==> src/rtl/pipeline_front_regs.sv <==
// rtl/pipeline_front_regs.sv - PC, IF/ID and ID/EX registers with stall, bubble, flush and deadlock watch
module pipeline_front_regs #(
  parameter logic [31:0] RESET_PC  = 32'h00000000,
  parameter logic [31:0] NOP_INSTR = 32'h00000000,
  parameter int          CTRL_W    = 9,
  parameter int          CNT_W     = 16,
  parameter int          MAX_STALL = 4
) (
  input  logic              clk,
  input  logic              rst,
  input  logic              holdPC,
  input  logic              holdIF_ID,
  input  logic              muxSelector,
  input  logic              branch_taken,
  input  logic [31:0]       branch_target,
  input  logic [31:0]       if_instr,
  input  logic [CTRL_W-1:0] id_ctrl,
  input  logic [31:0]       id_rs_data,
  input  logic [31:0]       id_rt_data,
  input  logic [31:0]       id_imm,
  input  logic [4:0]        id_rs,
  input  logic [4:0]        id_rt,
  input  logic [4:0]        id_rd,
  output logic [31:0]       pc,
  output logic [31:0]       if_id_instr,
  output logic [31:0]       if_id_pc4,
  output logic [CTRL_W-1:0] id_ex_ctrl,
  output logic [31:0]       id_ex_rs_data,
  output logic [31:0]       id_ex_rt_data,
  output logic [31:0]       id_ex_imm,
  output logic [4:0]        id_ex_rs,
  output logic [4:0]        id_ex_rt,
  output logic [4:0]        id_ex_rd,
  output logic [CNT_W-1:0]  stall_count,
  output logic              stall_timeout
);

  localparam int            CONS_W = $clog2(MAX_STALL + 1);
  localparam logic [CONS_W-1:0] CONS_MAX = CONS_W'(MAX_STALL);

  logic [31:0]       pc_plus4;
  logic [CONS_W-1:0] consec;
  logic [CONS_W-1:0] consec_next;

  assign pc_plus4 = pc + 32'd4;

  // Consecutive-hold counter saturates so a long deadlock cannot wrap it back to zero.
  always_comb begin
    consec_next = '0;
    if (holdPC) begin
      consec_next = (consec == CONS_MAX) ? consec : consec + 1'b1;
    end
  end

  always_ff @(posedge clk or posedge rst) begin
    if (rst) begin
      pc          <= RESET_PC;
      if_id_instr <= NOP_INSTR;
      if_id_pc4   <= '0;
    end else if (branch_taken) begin
      pc          <= branch_target;
      if_id_instr <= NOP_INSTR;
      if_id_pc4   <= '0;
    end else begin
      if (!holdPC) begin
        pc <= pc_plus4;
      end
      if (!holdIF_ID) begin
        if_id_instr <= if_instr;
        if_id_pc4   <= pc_plus4;
      end
    end
  end

  // Data fields load unconditionally; only the control bundle is squashed into a bubble.
  always_ff @(posedge clk or posedge rst) begin
    if (rst) begin
      id_ex_ctrl    <= '0;
      id_ex_rs_data <= '0;
      id_ex_rt_data <= '0;
      id_ex_imm     <= '0;
      id_ex_rs      <= '0;
      id_ex_rt      <= '0;
      id_ex_rd      <= '0;
    end else begin
      id_ex_ctrl    <= (branch_taken || muxSelector) ? '0 : id_ctrl;
      id_ex_rs_data <= id_rs_data;
      id_ex_rt_data <= id_rt_data;
      id_ex_imm     <= id_imm;
      id_ex_rs      <= id_rs;
      id_ex_rt      <= id_rt;
      id_ex_rd      <= id_rd;
    end
  end

  always_ff @(posedge clk or posedge rst) begin
    if (rst) begin
      stall_count   <= '0;
      consec        <= '0;
      stall_timeout <= 1'b0;
    end else begin
      consec <= consec_next;
      if (holdPC && (stall_count != {CNT_W{1'b1}})) begin
        stall_count <= stall_count + 1'b1;
      end
      if (holdPC && (consec_next == CONS_MAX)) begin
        stall_timeout <= 1'b1;
      end
    end
  end

endmodule
==> config.mk <==
export PLATFORM = ihp-sg13g2
export DESIGN_NAME = pipeline_front_regs
export DESIGN_NICKNAME = d
export VERILOG_FILES = /design/src/rtl/pipeline_front_regs.sv
export SDC_FILE = /design/constraint.sdc
export NUM_CORES = 1
export LEC_CHECK = 0
export ABC_CLOCK_PERIOD_IN_PS = 7350
export BUFFER_PORTS_ARGS = -buffer_cell sg13g2_buf_2
export CAP_MARGIN = 10
export CORE_ASPECT_RATIO = 2
export CORE_MARGIN = 25
export CORE_UTILIZATION = 49
export CTS_CLUSTER_SIZE = 6
export DETAILED_ROUTE_END_ITERATION = 10
export PLACE_DENSITY = 0.83
export SYNTH_ARGS = -nofsm -noshare
export SYNTH_HDL_FRONTEND = slang
export SYNTH_SLANG_ARGS = --single-unit
==> constraint.sdc <==
create_clock -name clk -period 7.35 [get_ports clk]
set_input_delay 1.47 -clock clk [delete_from_list [all_inputs] [get_ports clk]]
set_output_delay 1.47 -clock clk [all_outputs]
set_load 0.01 [all_outputs]
==> results of run 1 <==
## final timing paths
check,cells past startpoint,slack [ps],startpoint,to
max,7,4610,rst,if_id_instr[26]
min,1,290,stall_timeout,stall_timeout
max reg2reg,5,5530,pc[2],pc[22]
min reg2reg,1,290,stall_timeout,stall_timeout
max in group clk,7,4880,branch_taken,pc[1]
min in group asynchronous,3,1690,rst,id_ex_rd[1]
## power by group
| part | total, W | switching [W] | internal (W) |
|---|---|---|---|
| Clock | 0.00129 | 0.000411 | 0.000878 |
| Combinational | 0.000242 | 0.000133 | 0.000109 |
| Sequential | 0.00187 | 0.0000475 | 0.00182 |
| Total | 0.00340 | 0.000592 | 0.00281 |
## Yosys cell counts, types with 3 or more instances
cell type  instances
nor4_2             5
xor2_1            24
buf_1             35
mux2_1             8
nand4_1           13
buf_4              6
dfrbpq_1         236
nor3_1            13
nand3_1           20
nand2b_1           3
nand2_1          128
a21o_1             4
xnor2_1           41
inv_1             11
o21ai_1           45
nor2_1            26
and4_1             7
buf_2              8
nor2b_1            6
a21oi_1           62
and3_1             5
nor4_1            15
and2_1            19
## per-layer routing
layer	routed length, um	share of wire [%]	vias up
Metal5	0	0	-
Metal4	1820	3.6	0
Metal3	23600	47	232
Metal1	-	-	3714
Metal2	24700	49	3758
## critical path, cell delays in order
cell	delay [ps]
buf_2	60
inv_1	90
buf_1	220
buf_1	230
buf_1	260
buf_1	250
buf_1	270
## per-stage QoR
stage	worst slack [ps]	util, %	hold WS [ps]
6_report	4610	67.7	288
5_1_grt	4540	67.7	296
4_1_cts	4640	67.7	288
3_5_place_dp	4410	61.6	280
3_3_place_gp	4500	61.6	280
2_1_floorplan	1680	-	258
## flip-flops by register name (all words and copies together), names as in the netlist, 9 cells and up
signal	count
id_ex_imm	32
id_ex_rs_data	32
id_ex_rt_data	32
if_id_instr	32
if_id_pc4	32
pc	32
stall_count	16
id_ex_ctrl	9
## kinds of logic after synthesis
kind of cell	Yosys count	synth area share (%)
mux	8	0.875
buf+inv	63	3.41
flops	236	69.7
xor+xnor	65	5.69
simple gates	266	14.0
compound gates	113	6.31
## final cells by class
cell class                      instances  area (um^2)  area share (%)
Inverter                               11         59.9           0.265
Sequential cell                       236        11600            51.2
Clock buffer                           49         2030            8.98
Multi-Input combinational cell        452         4450            19.7
Timing Repair Buffer                  508         4450            19.7
Clock inverter                          1         10.9          0.0482
==> summary.md, run 1 <==
| Metric | Value |
|---|---|
| Post-synthesis sequential area ratio | 69.7% |
| Clk_skew | 8.00 ps |
| Cell Area, Placed | 20500 um^2 |
| Commonest non-fill, non-tap cell in the layout | buf_2 |
| Gr ovfl total | 0 |
| Routed WL | 50100 um |
| Slew HR | 75.8% |
| Share of the synthesized area in the top cell type | 69.7% |
| Tap Count | 0 |
| Max-Cap Viols | 0 |
| I/O Buffers | 422 |
| Critical path arrival | 2850 ps |
| Slew of the pin with the lowest slew margin | 608 ps |
| CTS tree | done |
| Initial Util | 49.8% |
| Fill cell count | 1430 |
| Final setup fails | 0 |
| TritonCTS buffer count | 49 |
| Fin crit share | 37.3% |
| Num Clock Sinks | 236 |
| Post-route cell area | 22600 um^2 |
| Ports | 423 |
| Gr usage total | 11.7% |
| Die Area | 55900 um^2 |
| Area delta synth->final | 36.1% |
| Die height | 310 um |
| Metal3 GRT Util | 18.7% |
| Cts repair resizes | 0 |
| GRT Metal2 Usage | 28.7% |
| Worst EP required | 7460 ps |
| CP endpoint kind | async pin |
| Routed length per instance | 39.9 um |
| Cell count after synthesis | 751 |
| Worst vdd ir | 4.74 mV |
| Dpl hpwl | 39600 um |
| CTS Hold Bufs | 0 |
| Main area contributors after synthesis | dfrbpq_1 (70%), nand2_1 (5.6%), xnor2_1 (3.6%) |
| Netlist cell types | 31 |
| Slew Viols, Final | 0 |
| GP Congestion | 0.646 |
| Hold Violations, Final | 0 |
| Synth area leader | dfrbpq_1 |
| Max-fanout violation count | 0 |
| Initial DRT Pass Iterations | 5 |
| Leakage | 871 nW |
| Non-filler instance count after layout | 1257 |
| Kind of critical path | primary input to async pin |
| Clock-pin slew on the worst setup and hold paths | 20 ps |
| Syn_area_per_cell | 22.1 um^2 |
| Run status | finished, final reports clean |
| Ys Warns | 1 |
| # DRC | 0 |
| Hold Crit Class | register to register |
| Tot Pwr | 0.00340 W |
| Top FF cell, synth | dfrbpq_1 |
| Post-DRT Antenna Nets | 0 |
| Synth Register Bits | 236 |
| Sum of negative setup slack | 0 ps |
| Layer carrying the most global-route usage | Metal2 |
| Site Rows | 68 |
| Largest net degree at the start of global routing | 9 |
| Vias in the first global route | 7588 |
| CP startpoint kind | primary input |
| Clock Path Buffers | 3 |
| Mapped Nets | 941 |
| Routed vias | 7704 |
| Most frequent cells in the layout | buf_2 (422), dfrbpq_1 (236), nand2_1 (128) |
| Htree depth | 3 |
| Final net count | 1448 |
| Max Fclk | 365 MHz |
| First-pass GRT wire length | 70300 um |
| Syn Std Cell Area | 16600 um^2 |
| Diode count | 0 |
| Worst skew pair latency | 300 ps |
| Root Driver | buf_8 |
| Die X | 180 um |
| Period minus WS final | 2740 ps |
| Setup Buffers After CTS | 0 |
| Unrepaired setup endpoints after global routing | false |
| Initial antenna violation count | 0 |
| Vias per inst | 6.13 |
| Placed cells | 1207 |
| Grt Metal4 use | 0.567% |
| Initial drt markers | 473 |
| Share of post-route cells with drive strength above 1 | 38.2% |
| PD cells | 151 nW/um^2 |
| Core area | 33300 um^2 |
| Critical-path maximum fanout | 8 |
Note: power is estimated with default switching activity, not from simulation.
==> inputs of run 2 (changes only) <==
--- a/config.mk
+++ b/config.mk
@@ -5,7 +5,7 @@
 export SDC_FILE = /design/constraint.sdc
 export NUM_CORES = 1
 export LEC_CHECK = 0
-export ABC_CLOCK_PERIOD_IN_PS = 7350
+export ABC_CLOCK_PERIOD_IN_PS = 2650
 export BUFFER_PORTS_ARGS = -buffer_cell sg13g2_buf_2
 export CAP_MARGIN = 10
 export CORE_ASPECT_RATIO = 2
==> constraint.sdc (replaced) <==
create_clock -name clk -period 2.65 [get_ports clk]
set_input_delay 0.53 -clock clk [delete_from_list [all_inputs] [get_ports clk]]
set_output_delay 0.53 -clock clk [all_outputs]
set_load 0.01 [all_outputs]
==> run 2 against run 1 <==
  * Via count rose by 0.57%
  * Register-to-register slack worse by 4700 ps
  * Critical path depth unchanged
  * Final cell count grew 0.48%
  * Hold slack lost 10 ps
  * Setup slack got worse by 3800 ps
  * Routed wire length down 0.95%
  * Critical endpoint is now pc[23]
  * Largest cell class unchanged
  * Highest routed layer is now Metal5
==> summary.md, run 2 (same netlist as run 1, synthesis figures left out) <==
| Metric | Value |
|---|---|
| Worst vdd ir | 6.56 mV |
| Final setup fails | 0 |
| Clock-pin slew on the worst setup and hold paths | 20 ps |
| Commonest non-fill, non-tap cell in the layout | buf_2 |
| Clk_skew | 11.0 ps |
| Critical-path maximum fanout | 8 |
| Site Rows | 68 |
| Placed cells | 1213 |
| # DRC | 0 |
| Gr ovfl total | 0 |
| Leakage | 873 nW |
| Hold Violations, Final | 0 |
| Critical path arrival | 2010 ps |
| CTS tree | done |
| Root Driver | buf_8 |
| Cell Area, Placed | 20600 um^2 |
| Htree depth | 3 |
| Slew HR | 79.2% |
| Ports | 423 |
| Share of post-route cells with drive strength above 1 | 38.5% |
| GP Congestion | 0.644 |
| Setup Buffers After CTS | 0 |
| Setup WS pre-CTS | 822 ps |
| Tot Pwr | 0.00944 W |
| Core area | 33300 um^2 |
| Max-fanout violation count | 0 |
| Diode count | 0 |
| Post-DRT Antenna Nets | 0 |
| Max Fclk | 543 MHz |
| Initial DRT Pass Iterations | 4 |
| Kind of critical path | register to register |
| Dpl hpwl | 38900 um |
| Routed WL | 49600 um |
| Slew Viols, Final | 0 |
| Cells on worst reg2reg path | 7 |
| Num Clock Sinks | 236 |
| Most frequent cells in the layout | buf_2 (427), dfrbpq_1 (236), nand2_1 (128) |
| Routed vias | 7748 |
| Die height | 310 um |
| First-pass GRT wire length | 69800 um |
| Gr usage total | 11.5% |
| Initial antenna violation count | 0 |
| Run status | finished, final reports clean |
| Worst Hold Endpoint | consec[0] |
| Die Area | 55900 um^2 |
| Area delta synth->final | 36.4% |
| R2R Setup Slk | 810 ps |
| Unrepaired setup endpoints after global routing | false |
| Reg2reg start | pc[2] |
| Sum of negative setup slack | 0 ps |
| Vias per inst | 6.13 |
| TritonCTS buffer count | 49 |
| PD cells | 417 nW/um^2 |
| Routed length per instance | 39.3 um |
| CP startpoint kind | register |
| Max-Cap Viols | 0 |
| Vias in the first global route | 7632 |
| Slew of the pin with the lowest slew margin | 520 ps |
| Non-filler instance count after layout | 1263 |
| Cts repair resizes | 0 |
| Hold Path Cell Cnt | 1 |
| Initial drt markers | 487 |
| CTS Hold Bufs | 0 |
| Worst skew pair latency | 300 ps |
| Critical R2R Capture | pc[23] |
| Fin crit share | 69.5% |
| Period minus WS final | 1840 ps |
| Hold Crit Class | register to register |
| Die X | 180 um |
| Initial Util | 49.8% |
| Final worst setup slack | 808 ps |
| Clock Path Buffers | 3 |
| CP endpoint kind | register |
| Worst EP required | 2820 ps |
| Hold Crit Start | consec[0] |
| I/O Buffers | 422 |
| Final net count | 1454 |
| Tap Count | 0 |
| Largest net degree at the start of global routing | 9 |
| Post-route cell area | 22600 um^2 |
-- run 2: changes by cell type in the layout (fill, tap and decap cells not counted) --
cell   change
inv_4      +1
buf_2      +5
inv_1      -1
buf_1      +1
-- run 2: metrics by stage --
stage	hold WS (ps)	util, %
2_1_floorplan	258	-
3_3_place_gp	272	61.8
3_5_place_dp	277	61.8
4_1_cts	284	67.9
5_1_grt	269	67.9
6_report	278	67.9
-- run 2: metal layers --
layer   GRT usage, %  vias up  wire [um]
Metal2          27.4     3784      24100
Metal3          19.3      220      24200
Metal4         0.126        8       1140
Metal5        0.0993        -        145
Metal1             -     3736          -
-- run 2: worst max-delay path by stage --
| stage | start | to | cells after the start |
|---|---|---|---|
| floorplan | rst | consec[0] | 1 |
| global placement | pc[2] | pc[23] | 7 |
| detailed placement | holdPC | pc[20] | 7 |
| CTS | pc[2] | pc[23] | 7 |
| global route | pc[2] | pc[23] | 7 |
| finish | pc[2] | pc[23] | 7 |
-- run 2: report_power, final --
part / switching (W) / internal, W
registers: 0.000130 / 0.00504
logic: 0.000367 / 0.000306
clock network: 0.00116 / 0.00243
-- run 2: critical path: stages, from the launching register on --
cell,delay [ps]
dfrbpq_1,270
and3_1,240
nand4_1,430
buf_1,230
buf_1,150
nor4_1,190
xnor2_1,130
o21ai_1,70
-- run 2: cell type report --
| class | instances | area (um^2) |
|---|---|---|
| clock inverter | 1 | 10.9 |
| timing repair buffer | 514 | 4510 |
| clock buffer | 49 | 2030 |
| sequential | 236 | 11600 |
| multi-input combinational | 452 | 4450 |
| inverter | 11 | 65.3 |
| fill | 1414 | 10700 |
==> inputs of run 3 (changes only) <==
--- a/config.mk
+++ b/config.mk
@@ -5,7 +5,7 @@
 export SDC_FILE = /design/constraint.sdc
 export NUM_CORES = 1
 export LEC_CHECK = 0
-export ABC_CLOCK_PERIOD_IN_PS = 2650
+export ABC_CLOCK_PERIOD_IN_PS = 1900
 export BUFFER_PORTS_ARGS = -buffer_cell sg13g2_buf_2
 export CAP_MARGIN = 10
 export CORE_ASPECT_RATIO = 2
==> constraint.sdc (replaced) <==
create_clock -name clk -period 1.9 [get_ports clk]
set_input_delay 0.38 -clock clk [delete_from_list [all_inputs] [get_ports clk]]
set_output_delay 0.38 -clock clk [all_outputs]
set_load 0.01 [all_outputs]
==> run 3 against run 2 <==
  * Die area did not move
  * First-iteration DRC count fell by 4.1%
  * Design area rose by 0.27%
  * Combinational power rose by 41%
  * Clock power rose by 40%
  * Critical path depth fell by 1
  * Routed wire length rose by 1.3%
  * Sequential power rose by 40%
  * Hold slack got worse by 120 ps
  * Clock-buffer cell count did not move
  * Register-to-register slack got worse by 510 ps
  * Maximum frequency rose by 15%
  * Critical endpoint is now pc[27]
==> summary.md, run 3 (same netlist as run 1, synthesis figures left out) <==
| Metric | Value |
|---|---|
| Sum of negative setup slack | 0 ps |
| Placed cells | 1218 |
| GP Congestion | 0.643 |
| TritonCTS buffer count | 49 |
| Die height | 310 um |
| Initial DRT Pass Iterations | 5 |
| Clock-pin slew on the worst setup and hold paths | 20 ps |
| Worst EP required | 2070 ps |
| Die X | 180 um |
| Num Clock Sinks | 236 |
| Routed vias | 7806 |
| Worst skew pair latency | 300 ps |
| Die Area | 55900 um^2 |
| Max-Cap Viols | 0 |
| First-pass GRT wire length | 70600 um |
| Unrepaired setup endpoints after global routing | false |
| Core area | 33300 um^2 |
| Slew Viols, Final | 0 |
| # DRC | 0 |
| Largest net degree at the start of global routing | 9 |
| Slew HR | 81.6% |
| Final net count | 1459 |
| CTS Hold Bufs | 0 |
| Slew of the pin with the lowest slew margin | 460 ps |
| Leakage | 870 nW |
| Max-fanout violation count | 0 |
| Gr ovfl total | 0 |
| Setup Buffers After CTS | 0 |
| Critical-path maximum fanout | 7 |
| Post-DRT Antenna Nets | 0 |
| Slowest cell on crit path | nand4_1 |
| Share of post-route cells with drive strength above 1 | 38.8% |
| I/O Buffers | 422 |
| Kind of critical path | register to register |
| Period minus WS final | 1600 ps |
| Initial antenna violation count | 0 |
| Site Rows | 68 |
| Crit-path cells | and2_1, nand4_1, buf_1, nor4_1, xnor2_1, o21ai_1 |
| PD cells | 581 nW/um^2 |
| Area delta synth->final | 36.8% |
| Ports | 423 |
| Initial Util | 49.8% |
| Critical path arrival | 1770 ps |
| Fin crit share | 84.5% |
| Hold Crit Class | primary input to register |
| CP startpoint kind | register |
| Clk_skew | 7.35 ps |
| Cts repair resizes | 0 |
| Non-filler instance count after layout | 1268 |
| CP endpoint kind | register |
| Commonest non-fill, non-tap cell in the layout | buf_2 |
| Final setup fails | 0 |
| Most frequent cells in the layout | buf_2 (432), dfrbpq_1 (236), nand2_1 (128) |
| Dpl hpwl | 39100 um |
| Max stage delay on crit path | 370 ps |
| Vias in the first global route | 7708 |
| Worst vdd ir | 9.75 mV |
| Vias per inst | 6.16 |
| Hold Violations, Final | 0 |
| Routed WL | 50300 um |
| Run status | finished, final reports clean |
| Diode count | 0 |
| Gr usage total | 11.8% |
| Root Driver | buf_8 |
| Htree depth | 3 |
| Initial drt markers | 467 |
| Clock Path Buffers | 3 |
| Routed length per instance | 39.6 um |
| Max Fclk | 623 MHz |
| CTS tree | done |
| Tap Count | 0 |
## run 3: cell types whose count changed in the layout (fill, tap and decap cells not counted), sizes merged
cell | previous run | this run
buf | 563 | 568
## run 3: critical path, delay by kind of cell, from the launching register on
family	cells	cell delay, ps
AND/OR/NAND/NOR	3	760
flip-flops	1	270
buffers and inverters	1	220
XOR/XNOR	1	100
AO/OA/AOI/OAI	1	100
## run 3: stage by stage
step | instance area [um^2] | hold slack [ps] | setup slack, ps | total power (W) | util (%)
finish | 22700 | 158 | 295 | 0.0132 | 68.1
global route | 22700 | 118 | 173 | 0.0135 | 68.1
CTS | 22700 | 139 | 311 | 0.0132 | 68.1
detailed placement | 20600 | 282 | 329 | 0.00818 | 62.0
global placement | 20600 | 280 | 322 | 0.00815 | 62.0
floorplan | 16600 | 258 | 274 | 0.00763 | -
## run 3: cell type report
cell class | instances | area, um^2
multi-input cells | 452 | 4450
repair buffers | 519 | 4570
clock inverters | 1 | 10.9
clock buffers | 49 | 2030
inverters | 11 | 65.3
fillers | 1409 | 10600
flip-flops and latches | 236 | 11600
## run 3: power by group
group / switching (W) / internal, W
sequential: 0.000186 / 0.00703
clock: 0.00161 / 0.00340
combinational: 0.000515 / 0.000430
## run 3: worst paths after layout
kind                            startpoint  slack, ps  cells past startpoint               to
max                                  pc[7]        300                      6           pc[27]
min                              id_imm[4]        160                      1     id_ex_imm[4]
max reg2reg                          pc[7]        300                      6           pc[27]
min reg2reg                stall_count[12]        290                      1  stall_count[12]
max in group asynchronous              rst        890                      5  if_id_instr[14]
min in group asynchronous              rst        340                      2  if_id_instr[31]
## run 3: metal layers
layer / GRT usage (%) / vias to the layer above / routed length (um)
Metal3: 19.2 / 221 / 24000
Metal5: 0.105 / - / 127
Metal4: 0.418 / 4 / 1650
Metal2: 28.4 / 3831 / 24500
Metal1: - / 3750 / -
